--- config.mk ---
export PLATFORM = ihp-sg13g2
export DESIGN_NAME = uart_transmitter
export DESIGN_NICKNAME = d
export VERILOG_FILES = /design/src/rtl/uart_transmitter.sv
export SDC_FILE = /design/constraint.sdc
export NUM_CORES = 1
export LEC_CHECK = 0
export BUFFER_PORTS_ARGS = -buffer_cell sg13g2_buf_4
export CAP_MARGIN = 20
export CORE_MARGIN = 30
export CORE_UTILIZATION = 55
export CTS_CLUSTER_SIZE = 7
export DETAILED_ROUTE_END_ITERATION = 8
export HOLD_SLACK_MARGIN = 0.12
export PLACE_DENSITY = 0.81
export SYNTH_ARGS = -nofsm -noshare
export SYNTH_HDL_FRONTEND = slang
export SYNTH_SLANG_ARGS = --single-unit
--- constraint.sdc ---
create_clock -name tx_tick -period 1.1 [get_ports tx_tick]
set_input_delay 0.11 -clock tx_tick [delete_from_list [all_inputs] [get_ports tx_tick]]
set_output_delay 0.11 -clock tx_tick [all_outputs]
set_load 0.05 [all_outputs]
--- src/rtl/uart_transmitter.sv ---
// UART transmitter: start, 5..8 LSB-first data bits, optional parity, 1 or 2 stop bits.
// One rising edge of tx_tick is one bit period. Define UART_TX_BREAK_EN to add the tx_break input.
module uart_transmitter (
  input  logic       tx_tick,
  input  logic       rst,
  input  logic       enable,
  input  logic [1:0] parity_type,
  input  logic [3:0] frame_length,
  input  logic       stop_bit_type,
  input  logic       tx_start,
  input  logic [7:0] tx_data,
`ifdef UART_TX_BREAK_EN
  input  logic       tx_break,
`endif
  output logic       tx_out,
  output logic       tx_busy,
  output logic       tx_done
);

  localparam int unsigned DATA_W = 8;
  localparam int unsigned CNT_W  = 3;
  localparam int unsigned LEN_W  = 4;
  localparam logic [LEN_W-1:0] MIN_LEN = LEN_W'(5);
  localparam logic [LEN_W-1:0] MAX_LEN = LEN_W'(8);

  typedef enum logic [2:0] {
    IDLE, START, DATA, PARITY, STOP1, STOP2, BREAK_HOLD
  } state_t;

  state_t             r_state;
  state_t             w_next_state;
  logic [DATA_W-1:0]  r_data;
  logic [1:0]         r_parity;
  logic [CNT_W-1:0]   r_len_m1;
  logic               r_two_stop;
  logic [CNT_W-1:0]   r_bit_cnt;

  logic [CNT_W-1:0]   w_len_m1;
  logic [DATA_W-1:0]  w_mask;
  logic [CNT_W-1:0]   w_next_cnt;
  logic [CNT_W-1:0]   w_cnt_inc;
  logic               w_next_out;
  logic               w_next_done;
  logic               w_load;
  logic               w_par_en;
  logic               w_par_bit;
  logic               w_break;

`ifdef UART_TX_BREAK_EN
  assign w_break = tx_break;
`else
  assign w_break = 1'b0;
`endif

  // Clamp the requested length to 5..8, stored as (length - 1)
  always_comb begin
    w_len_m1 = CNT_W'(frame_length - LEN_W'(1));
    if (frame_length < MIN_LEN) begin
      w_len_m1 = CNT_W'(4);
    end else if (frame_length > MAX_LEN) begin
      w_len_m1 = CNT_W'(7);
    end
    w_mask = DATA_W'(8'hFF >> (CNT_W'(7) - w_len_m1));
  end

  // Unsent bits are masked off at latch time, so parity covers only transmitted bits
  assign w_par_en  = r_parity[0] ^ r_parity[1];
  assign w_par_bit = (^r_data) ^ r_parity[0];
  assign w_cnt_inc = r_bit_cnt + CNT_W'(1);

  always_ff @(posedge tx_tick or posedge rst) begin
    if (rst) begin
      r_state    <= IDLE;
      tx_out     <= 1'b1;
      tx_busy    <= 1'b0;
      tx_done    <= 1'b0;
      r_bit_cnt  <= '0;
      r_data     <= '0;
      r_parity   <= '0;
      r_len_m1   <= '0;
      r_two_stop <= 1'b0;
    end else begin
      r_state   <= w_next_state;
      tx_out    <= w_next_out;
      tx_busy   <= (w_next_state != IDLE);
      tx_done   <= w_next_done;
      r_bit_cnt <= w_next_cnt;
      if (w_load) begin
        r_data     <= tx_data & w_mask;
        r_parity   <= parity_type;
        r_len_m1   <= w_len_m1;
        r_two_stop <= stop_bit_type;
      end
    end
  end

  // Next state plus the line level and done flag that go with it
  always_comb begin
    w_next_state = r_state;
    w_next_out   = 1'b1;
    w_next_done  = 1'b0;
    w_next_cnt   = r_bit_cnt;
    w_load       = 1'b0;
    case (r_state)
      IDLE: begin
        if (w_break) begin
          w_next_state = BREAK_HOLD;
          w_next_out   = 1'b0;
        end else if (tx_start) begin
          w_next_state = START;
          w_next_out   = 1'b0;
          w_load       = 1'b1;
        end
      end
      START: begin
        w_next_state = DATA;
        w_next_cnt   = '0;
        w_next_out   = r_data[0];
      end
      DATA: begin
        if (r_bit_cnt == r_len_m1) begin
          if (w_par_en) begin
            w_next_state = PARITY;
            w_next_out   = w_par_bit;
          end else begin
            w_next_state = STOP1;
          end
        end else begin
          w_next_cnt = w_cnt_inc;
          w_next_out = r_data[w_cnt_inc];
        end
      end
      PARITY: w_next_state = STOP1;
      STOP1: begin
        if (r_two_stop) begin
          w_next_state = STOP2;
        end else begin
          w_next_state = IDLE;
          w_next_done  = 1'b1;
        end
      end
      STOP2: begin
        w_next_state = IDLE;
        w_next_done  = 1'b1;
      end
      BREAK_HOLD: begin
        // Release passes through IDLE so the line is high for a tick before any start
        if (w_break) begin
          w_next_out = 1'b0;
        end else begin
          w_next_state = IDLE;
        end
      end
      default: w_next_state = IDLE;
    endcase
    if (!enable) begin
      w_next_state = IDLE;
      w_next_out   = 1'b1;
      w_next_done  = 1'b0;
      w_load       = 1'b0;
    end
  end

endmodule

Word-level counts from Yosys, hierarchy flattened
Index checks and enable logic that the tools add are counted.
- flip-flop bits (word level): 23
- latch bits: 0
- bits in writable memories: 0
- bits in read-only memories: 0
- input port bits: 19
- output and inout port bits: 3
- word-level logic and storage cells: 54
- memories: 0
- $add $sub $neg: 3
- multipliers: 0
- div/mod/pow operators: 0
- $lt $le $gt $ge: 3
- equality and inequality tests: 7
- shift operators: 1
- muxes and demuxes: 23
- bitwise logic cells: 3
- reduce and logical (&&, ||, !) cells: 5
- operators by type and width (kind ; number):
    $mux 3 ; 8
    $pmux 3 s5 ; 1
    $mux 1 ; 10
    $and 8x8->8 ; 1
    $reduce_xor 8->1 ; 1
    $shr 8x3->8 const A ; 1
    $eq 3x2->1 const B ; 2
    $eq 3x3->1 const B ; 2
    $pmux 3 s2 ; 1
    $gt 4x4->1 const B ; 1
    $lt 3x4->1 const B ; 1
    $lt 4x3->1 const B ; 1
    $add 3x1->3 const B ; 1
    $bmux 1 s3 ; 1
    $eq 3x1->1 const B ; 1
    $eq 3x3->1 ; 1
    $logic_not 3->1 ; 1
    $pmux 1 s3 ; 1
    $reduce_bool 3->1 ; 1
    $sub 3x1->3 const B ; 1
    $sub 3x3->3 const A ; 1
    $ne 2x2->1 const B ; 1
    $pmux 1 s2 ; 1
    $reduce_and 2->1 ; 1
    other kinds (2) ; 3

Depth between registers and ports, before layout
Gate-level depths: netlist (run 1).
- depth after elaboration: 6
- mapped depth: 7
- mapped depth without buffers: 5

Worst setup path after synthesis (run 1)
Ideal clock, no wire load.
- path kind: flip-flop to flip-flop
- start: register r_bit_cnt[2]
- end: register r_bit_cnt[2]
- library setup time: 0.139 ns
- arrival: 0.827 ns
- required time: 0.961 ns
- setup slack: 0.135 ns
- cell stages (with the launch flop): 8
- buffers on the path: 2
- period minus slack after synthesis: 0.965 ns
- cells stage by stage: dfrbpq_1 > buf_8 > xnor2_1 > nand3_1 > buf_8 > nand3_1 > or3_1 > a221oi_1
- cells in the longest elaborated chain, start to end: 3
- elaborated cells on any way between the ends: 6
- classes of those cells: add/sub: 1; eq/ne: 2; mux: 2; reduce/logical: 1
- RTL lines (what ; RTL line ; source):
    start: declaration ; 36 ; logic [CNT_W-1:0] r_bit_cnt;
    start signal: assignment ; 87 ; r_bit_cnt <= w_next_cnt;
    $add 3x1->3 or $eq 3x3->1 (tied branches) ; 69, 121 ;
    $mux 3 or $ne 2x2->1 (tied branches) ; -- ;
    $pmux 3 s2 or $reduce_and 2->1 (tied branches) ; -- ;
Parallel ways exist; a longest one is shown, timed or not. The select of a mux whose other input is x is not followed.
A chain may end at the register's enable or synchronous reset.

Worst setup path in the final report (run 1)
- start: register r_bit_cnt[0]
- end: register r_bit_cnt[2]
Same word-level chain as after synthesis.

==> impl_metrics.tcl, run 1 <==
set metrics [dict create \
    drive_gt1_share_pct 18.3 \
    first_global_vias 1130 \
    final_nets 206 \
    worst_skew_pair_latency_ps 200 \
    grt_util_all_layers_pct 4.10 \
    place_inst 166 \
    detailroute.wirelength.metal4_um 232 \
    drv.max_cap_violation_count 0 \
    muxShareOfSynthArea_pct 7.67 \
    power.static_leakage_nw 102 \
    die_width_um 126 \
    xor_xnor_portion_of_the_synthesized_cell_area_pct 6.75 \
    route.antenna.remaining_nets 0 \
    timing_worst_setup_path_type "register to register" \
    cell_accounting_for_the_most_synthesized_area "sg13g2_dfrbpq_1" \
    cts_tree "done" \
    tmin_final_ps 1040 \
    n_fill_cell 195 \
    drv_fanout 0 \
    io_buffer_count 21 \
    overflow 0 \
    timing.final.ws_setup_ps 59.8 \
    cts_sinks 23 \
    power.combinational.fraction_pct 27.0 \
    ys_seq_area_share_pct 47.6 \
    yosys_warnings 1 \
    area.growth.synth_to_final_pct 23.9 \
    dieArea_um2 15800 \
    synth_simple_gate_area_share_pct 16.3 \
    numCtsBuffers 5 \
    reg2reg_from "r_bit_cnt[0]" \
    dpl.hpwl_mm 3.37 \
    top_post_synthesis_cells_by_count "sg13g2_dfrbpq_1, sg13g2_o21ai_1, sg13g2_mux2_1, sg13g2_xnor2_1, sg13g2_inv_1" \
    post_synth_num_cell_types 25 \
    outcome "complete, no violations" \
    synth_area_per_cell_um2 17.4 \
    critPathRequiredTime_ps 1150 \
    top_layer "Metal5" \
    p_seq_share_pct 61.8 \
    cts_max_path_buffers 2 \
    place_ws_ps 70.7 \
    max_slew_margin_pct 90.7 \
    fin_worst_skew_ps 8.07 \
    num_antenna_cells 0 \
    crit_chain "buf_1 > buf_1 > nand3_1 > or3_1 > a221oi_1" \
    synthCells 136 \
    dominant_combinational_cell_family_by_area_after_synthesis "simple AND/OR/NAND/NOR gates" \
    synth_compound_area_share_pct 13.3 \
    drc_errors 0 \
    drt-wirelength-per-cell_um 24.1 \
    clock_share_of_power_pct 11.2 \
    synth-seq-cells 23 \
    rsz_0062_raised_after_global_routing "false" \
    worstHoldPathType "primary input to register" \
    via_per_inst 6.09 \
    clk_transition_reported_paths_ps 70 \
    clock.fmax_ghz 0.961 \
    r2r_setup_slack_ps 60 \
    drt_iter0_drc 74 \
    ir_worst_vdd_uv 6800 \
    grt_start_max_net_pins 9 \
    floorplan.initialDensity_pct 56.4 \
    fin_crit_sh_pct 94.6 \
    finalSetupTns_ps 0 \
    gp_congestion 0.495 \
    final_cell_count_no_fill 186 \
    power.share.switching_pct 23.1 \
    htreeDepth 2 \
    synthesis.nets 155 \
    synth_top_area_share_pct 47.6 \
    detailroute.wirelength.metal3_mm 1.73 \
    cp_num_buf_inv 2 \
    core_region_area_um2 4190 \
    grt_first_pass_wirelength_mm 7.20 \
    total_switching_power_mw 0.528 \
    synth.area.top_cells "sg13g2_dfrbpq_1, sg13g2_mux2_1, sg13g2_xnor2_1" \
    critPathMostFrequentCell "sg13g2_buf_1" \
    slew_viol_final 0 \
    routed_wirelength_mm 4.48 \
    grt_antenna_before_repair 0 \
    setup-violations-final 0 \
    power_density_nw_per_um2 781 \
    cp_data_arrival_time_ps 1090 \
    library_cell_used_as_clock_root_buffer "sg13g2_buf_2" \
    design.portCount 22 \
    timing.critical_path.max_delay_family "buffers and inverters" \
    num_rows 17 \
    slowest_library_cell_on_the_worst_path "sg13g2_dfrbpq_1" \
    cp-start-kind "register" \
    power_report.internal_total_mw 1.76 \
    setup.worst_path.start "r_bit_cnt[0]" \
    yosys_most_used_dff "sg13g2_dfrbpq_1" \
    whs_ps 143 \
    dr.pass1.iters 4 \
    post-layout-total-power_mw 2.29 \
    worst_slew_pin_slew_ps 233 \
    chipHeight_um 126 \
    metal2Wirelength_mm 2.51 \
    via_count 1132 \
    tap-cell-count 0 \
    path_max_fanout 8 \
    cp_slowest_stage_delay_ps 210 \
    yosysMostFrequentCell "sg13g2_dfrbpq_1" \
    report.final.hold_viol_count 0 \
    endpoint_kind "register" \
    hold_sp "enable" \
    synth.cell_area_um2 2370 \
]
cell type report:
class                   count  area [µm²]  share of cell area (%)
flip-flops and latches     23        1130                    38.6
multi-input cells          96        1050                    35.8
repair buffers             52         651                    22.2
inverters                   9        49.0                    1.67
clock buffers               5        45.4                    1.55
clock inverters             1        5.44                   0.186
what timing repair did:
| item | 4_1_cts | 5_1_grt |
|---|---|---|
| resized for setup | 0 | 5 |
| endpoints found under the hold margin | 17 | 0 |
| setup endpoints to repair | 0 | 5 |
| hold buffers | 13 | 0 |
| setup buffers | 0 | 1 |
power by group through the flow:
stage / Sequential (mW) / Combinational, mW / Clock [mW]
final: 1.41 / 0.619 / 0.257
after global routing: 1.43 / 0.675 / 0.295
after CTS: 1.41 / 0.612 / 0.264
after detailed placement: 1.43 / 0.580 / 0
after global placement: 1.42 / 0.558 / 0
after floorplan: 1.41 / 0.484 / 0
cells in the final DEF, fill, tap and decap left out, drive strengths merged:
cell type / count
inv: 10
a21o: 3
nor2b: 4
buf: 44
nor2: 8
a22oi: 4
a221oi: 3
o21ai: 15
xor2: 1
nand3: 8
nand2b: 7
xnor2: 10
nand4: 1
or3: 2
and2: 4
mux2: 10
dfrbpq: 23
nor4: 1
a21oi: 6
dlygate4sd3: 13
nor3: 1
nand2: 8
layer usage:
layer / global-route usage (%) / up-vias
Metal5: 0 / -
Metal2: 11.0 / 509
Metal4: 0 / 2
Metal3: 5.99 / 39
Metal1: - / 582
sequential cells by signal, indices dropped and copies added, names as in the netlist:
signal / cells
tx_done: 1
r_bit_cnt: 3
r_parity: 2
tx_busy: 1
r_state: 3
r_two_stop: 1
r_len_m1: 3
r_data: 8
tx_out: 1
path summary, 6_finish.rpt:
kind / endpoint / depth (start not counted)
worst min-delay path: tx_out / 4
worst min register to register: tx_done / 1
worst max register to register: r_bit_cnt[2] / 5
max in group asynchronous: r_bit_cnt[0] / 3
worst max-delay path: r_bit_cnt[2] / 5
min in group asynchronous: tx_busy / 2
tightest hold or removal path, stage by stage:
cell,delay [ps]
sg13g2_buf_4,60
sg13g2_nor2b_1,80
sg13g2_nand2_1,40
sg13g2_a221oi_1,30
through the flow:
stage                     cell area, µm²  util [%]
after global routing                2930      69.9
after CTS                           2910      69.4
after detailed placement            2650      63.1
final                               2930      69.9
after floorplan                     2370         -
after global placement              2650      63.1
kinds of logic after synthesis:
group,count (synthesis)
multiplexers,10
AND/OR/NAND/NOR,44
buffers and inverters,17
flip-flops,23
AO/OA/AOI/OAI,31
XOR/XNOR,11
Note: power is estimated with default switching activity, not from simulation.
==> inputs of run 2 (changes only) <==
Settings changed: BUFFER_PORTS_ARGS -buffer_cell sg13g2_buf_4 to -buffer_cell sg13g2_buf_2, CTS_CLUSTER_SIZE 7 to unset.
==> run 2 against run 1 <==
Compared with the run above: worst setup slack worse by 7.5 ps; clock power hardly changed; clock skew is 3.9 ps lower; cell area is 4.1% lower; maximum frequency is 0.72% lower; via count is 2.0% lower; die area stayed put; critical endpoint is now r_state[0]; largest power group unchanged.
==> impl_metrics.tcl, run 2 (same netlist as run 1, synthesis figures left out) <==
set metrics [dict create \
    outcome "complete, no violations" \
    grt_first_pass_wirelength_mm 7.02 \
    crit_chain "xnor2_1 > nand3_1 > nand2b_1 > o21ai_1 > and2_1" \
    drt-wirelength-per-cell_um 23.1 \
    library_cell_used_as_clock_root_buffer "sg13g2_buf_2" \
    routed_wirelength_mm 4.28 \
    whs_path_depth 3 \
    timing_worst_setup_path_type "register to register" \
    max_slew_margin_pct 90.9 \
    io_buffer_count 21 \
    drive_gt1_share_pct 17.3 \
    timing.critical_path.max_delay_family "simple AND/OR/NAND/NOR gates" \
    cp.depth 5 \
    ir_worst_vdd_uv 7180 \
    grt_util_all_layers_pct 4.03 \
    power.static_leakage_nw 107 \
    drc_errors 0 \
    design.portCount 22 \
    worst_skew_pair_latency_ps 200 \
    final_common_cell "sg13g2_buf_2" \
    num_rows 17 \
    tap-cell-count 0 \
    route.antenna.remaining_nets 0 \
    reg2reg_from "r_bit_cnt[1]" \
    first_global_vias 1138 \
    dpl.hpwl_mm 3.20 \
    top_register "r_data" \
    tmin_final_ps 1050 \
    worst_slew_pin_slew_ps 228 \
    slowest_library_cell_on_the_worst_path "sg13g2_dfrbpq_1" \
    floorplan.initialDensity_pct 56.4 \
    fin_worst_skew_ps 4.13 \
    clock.fmax_ghz 0.954 \
    cts_sinks 23 \
    area.growth.synth_to_final_pct 18.9 \
    slew_viol_final 0 \
    core_region_area_um2 4190 \
    rsz_0062_raised_after_global_routing "true" \
    finalSetupTns_ps 0 \
    n_fill_cell 197 \
    setup-violations-final 0 \
    hold_sp "frame_length[3]" \
    overflow 0 \
    gp_congestion 0.492 \
    cts_tree "done" \
    via_per_inst 5.99 \
    worstHoldPathType "primary input to register" \
    cp_data_arrival_time_ps 1130 \
    grt_start_max_net_pins 9 \
    clk_transition_reported_paths_ps 70 \
    critPathRequiredTime_ps 1190 \
    fin_crit_sh_pct 95.2 \
    dieArea_um2 15800 \
    drt_iter0_drc 43 \
    die_width_um 126 \
    chipHeight_um 126 \
    power_density_nw_per_um2 805 \
    num_antenna_cells 0 \
    post-layout-total-power_mw 2.26 \
    setup.worst_path.start "r_bit_cnt[1]" \
    drv.max_cap_violation_count 0 \
    worst_r2r_path_depth 5 \
    endpoint_kind "register" \
    cp-start-kind "register" \
    drv_fanout 0 \
    post-cts-setup-buffer-count 0 \
    report.final.hold_viol_count 0 \
    numCtsBuffers 5 \
    cts_max_path_buffers 2 \
    dr.pass1.iters 4 \
    leading_cell_types_in_the_layout_fill_and_taps_excluded "sg13g2_buf_2, sg13g2_dfrbpq_1, sg13g2_o21ai_1" \
    largest_register_ff_count 8 \
    cp_slowest_stage_delay_ps 240 \
    cp_num_buf_inv 0 \
    path_max_fanout 5 \
    htreeDepth 2 \
    via_count 1109 \
    final_nets 205 \
    grt_antenna_before_repair 0 \
]
-- run 2: what timing repair did --
item | in CTS | in global routing
hold buffers | 14 | 0
endpoints found under the setup margin | 0 | 3
endpoints found under the hold margin | 15 | 0
resized for setup | 0 | 4
-- run 2: tightest hold or removal path, stage by stage --
cell	delay (ps)
sg13g2_buf_2	80
sg13g2_a21oi_1	60
sg13g2_o21ai_1	60
-- run 2: report_power, final --
group	internal (mW)	switching, mW
sequential	1.32	0.0890
combinational	0.331	0.262
clock	0.0935	0.167
-- run 2: area by class of cell --
cell class                 instances  area [µm²]  share of cell area (%)
inverter                           9        49.0                    1.74
timing repair buffer              51         541                    19.2
multi-input combinational         96        1040                    37.1
sequential                        23        1130                    40.1
clock buffer                       5        45.4                    1.61
clock inverter                     1        5.44                   0.194
-- run 2: final timing paths --
| check | endpoint | slack (ps) |
|---|---|---|
| setup / recovery | r_state[0] | 50 |
| hold / removal | r_len_m1[0] | 130 |
| hold reg to reg | r_len_m1[2] | 310 |
| min in group asynchronous | r_parity[0] | 210 |
| max in group asynchronous | tx_done | 590 |
| setup reg to reg | r_state[0] | 50 |
-- run 2: metal layers --
metal / up-vias / global-route usage, % / routed length [µm] / part of all wire (%)
Metal1: 584 / - / - / -
Metal4: 0 / 0 / 133 / 3.1
Metal2: 497 / 10.5 / 2390 / 56
Metal5: - / 0 / 0 / 0
Metal3: 28 / 6.15 / 1760 / 41
-- run 2: metrics by stage --
step / std cells / instance area (µm²) / utilization, % / setup slack (ps) / hold WS (ps)
finish: 185 / 2810 / 67.0 / 52.3 / 134
global route: 185 / 2810 / 67.0 / -2.50 / 130
CTS: 185 / 2810 / 66.9 / 33.4 / 122
detailed placement: 165 / 2530 / 60.2 / 59.5 / 289
global placement: 165 / 2530 / 60.2 / 83.3 / 286
floorplan: 136 / 2370 / - / 135 / 197
==> inputs of run 3 (changes only) <==
Clock period 1.1 ns to 1.2 ns, I/O delays scaled along.
==> run 3 against run 2 <==
Compared with the run above: flip-flop and latch count stayed put; critical path depth up 3; count of clock-buffer cells in the layout unchanged; hold slack gained 18 ps; clock power down 7%; sequential power shrank 8%; combinational power fell by 14%; routed wire length is 0.96% lower; sequential share of layout area rose by 0.30 points; first-iteration DRC count rose by 21%; critical endpoint is now r_data[6]; highest routed layer unchanged.
==> impl_metrics.tcl, run 3 (same netlist as run 1, synthesis figures left out) <==
set metrics [dict create \
    power.share.switching_pct 23.0 \
    p_seq_share_pct 63.3 \
    drive_gt1_share_pct 16.5 \
    total_switching_power_mw 0.475 \
    area.growth.synth_to_final_pct 17.8 \
    cts_max_path_buffers 2 \
    slew_viol_final 0 \
    gp_congestion 0.485 \
    numCtsBuffers 5 \
    place_ws_ps 155 \
    via_per_inst 5.89 \
    leading_cell_types_in_the_layout_fill_and_taps_excluded "sg13g2_buf_2, sg13g2_dfrbpq_1, sg13g2_o21ai_1" \
    io_buffer_count 21 \
    core_region_area_um2 4190 \
    finalSetupTns_ps 0 \
    power.combinational.fraction_pct 24.9 \
    max_slew_margin_pct 90.3 \
    n_fill_cell 209 \
    fin_worst_skew_ps 7.35 \
    dieArea_um2 15800 \
    sequential_cell_area_um2 1130 \
    dpl.hpwl_mm 3.16 \
    route.antenna.remaining_nets 0 \
    tap-cell-count 0 \
    power_report.internal_total_mw 1.58 \
    power_density_nw_per_um2 739 \
    outcome "complete, no violations" \
    cts_tree "done" \
    timing.final.ws_setup_ps 81.1 \
    cp-start-kind "primary input" \
    ir_worst_vdd_uv 7740 \
    multiInputGateArea_um2 1040 \
    final_nets 202 \
    clock_share_of_power_pct 11.8 \
    timing.rr.end "tx_out" \
    setup-violations-final 0 \
    worst_skew_pair_latency_ps 200 \
    design.portCount 22 \
    worstHoldPathType "primary input to register" \
    via_count 1072 \
    routed_wirelength_mm 4.24 \
    whs_path_depth 4 \
    timing_worst_setup_path_type "primary input to register" \
    cts_sinks 23 \
    clk_transition_reported_paths_ps 70 \
    floorplan.initialDensity_pct 56.4 \
    post-layout-total-power_mw 2.06 \
    final_common_cell "sg13g2_buf_2" \
    r2r_setup_slack_ps 120 \
    power.static_leakage_nw 106 \
    library_cell_used_as_clock_root_buffer "sg13g2_buf_2" \
    critPathRequiredTime_ps 1290 \
    drv.max_cap_violation_count 0 \
    cp_data_arrival_time_ps 1210 \
    num_antenna_cells 0 \
    clock.fmax_ghz 0.894 \
    grt_util_all_layers_pct 3.93 \
    drv_fanout 0 \
    tmin_final_ps 1120 \
    die_width_um 126 \
    fin_crit_sh_pct 93.2 \
    rsz_0062_raised_after_global_routing "false" \
    worst_slew_pin_slew_ps 243 \
    grt_antenna_before_repair 0 \
    dr.pass1.iters 4 \
    top_register "r_data" \
    chipHeight_um 126 \
    overflow 0 \
    min_delay_worst_endpoint "r_len_m1[0]" \
    htreeDepth 2 \
    first_global_vias 1085 \
    endpoint_kind "register" \
    worst_r2r_path_depth 5 \
    drt-wirelength-per-cell_um 23.3 \
    path_max_fanout 7 \
    grt_start_max_net_pins 9 \
    setup.worst_path.start "enable" \
    hold_sp "frame_length[0]" \
    num_rows 17 \
    reg2reg_from "r_bit_cnt[0]" \
    drc_errors 0 \
    grt_first_pass_wirelength_mm 6.80 \
    drt_iter0_drc 52 \
    report.final.hold_viol_count 0 \
    largest_register_ff_count 8 \
]
## run 3: through the flow
stage	hold slack, ps	instances	utilization (%)	cell area (µm²)
after floorplan	207	136	-	2370
after detailed placement	291	161	59.5	2500
after global placement	286	161	59.5	2500
final	152	182	66.4	2790
after CTS	140	181	66.2	2780
after global routing	143	182	66.4	2790
## run 3: how the worst max path moves through the flow
stage	end	slack [ps]	cells past startpoint
floorplan	r_bit_cnt[2]	230	7
global placement	tx_out	150	5
detailed placement	tx_out	160	5
CTS	r_data[7]	20	7
global route	r_data[7]	20	7
finish	r_data[6]	80	8
## run 3: timing repair
action,4_1_cts,5_1_grt
hold endpoints to repair,16,0
resized for setup,0,2
setup buffers,0,1
setup endpoints to repair,0,4
hold buffers,14,0
## run 3: layout make-up
cell class / instances / share of cell area [%]
sequential: 23 / 40.4
multi-input combinational: 96 / 37.4
timing repair buffer: 48 / 18.6
inverter: 9 / 1.76
clock buffer: 5 / 1.63
clock inverter: 1 / 0.195
## run 3: layer usage
layer / share of wire, % / wire length (µm) / vias to the layer above / global-route usage (%)
Metal5: 0 / 0 / - / 0
Metal3: 39 / 1670 / 28 / 5.78
Metal1: - / - / 577 / -
Metal4: 4.1 / 173 / 0 / 0
Metal2: 56 / 2390 / 467 / 10.5
## run 3: power by group through the flow
stage          logic [mW]  clock network, mW  registers, mW
2_1_floorplan       0.443                  0           1.29
3_3_place_gp        0.467                  0           1.32
3_5_place_dp        0.477                  0           1.32
4_1_cts             0.507              0.252           1.30
5_1_grt             0.567              0.284           1.31
6_report            0.513              0.243           1.30
## run 3: worst max-delay path, stage by stage
cell,delay [ps]
sg13g2_dlygate4sd3_1,340
sg13g2_buf_2,100
sg13g2_nor2b_1,130
sg13g2_nand3_1,120
sg13g2_buf_2,140
sg13g2_nor2_1,120
sg13g2_a22oi_1,90
sg13g2_inv_1,40
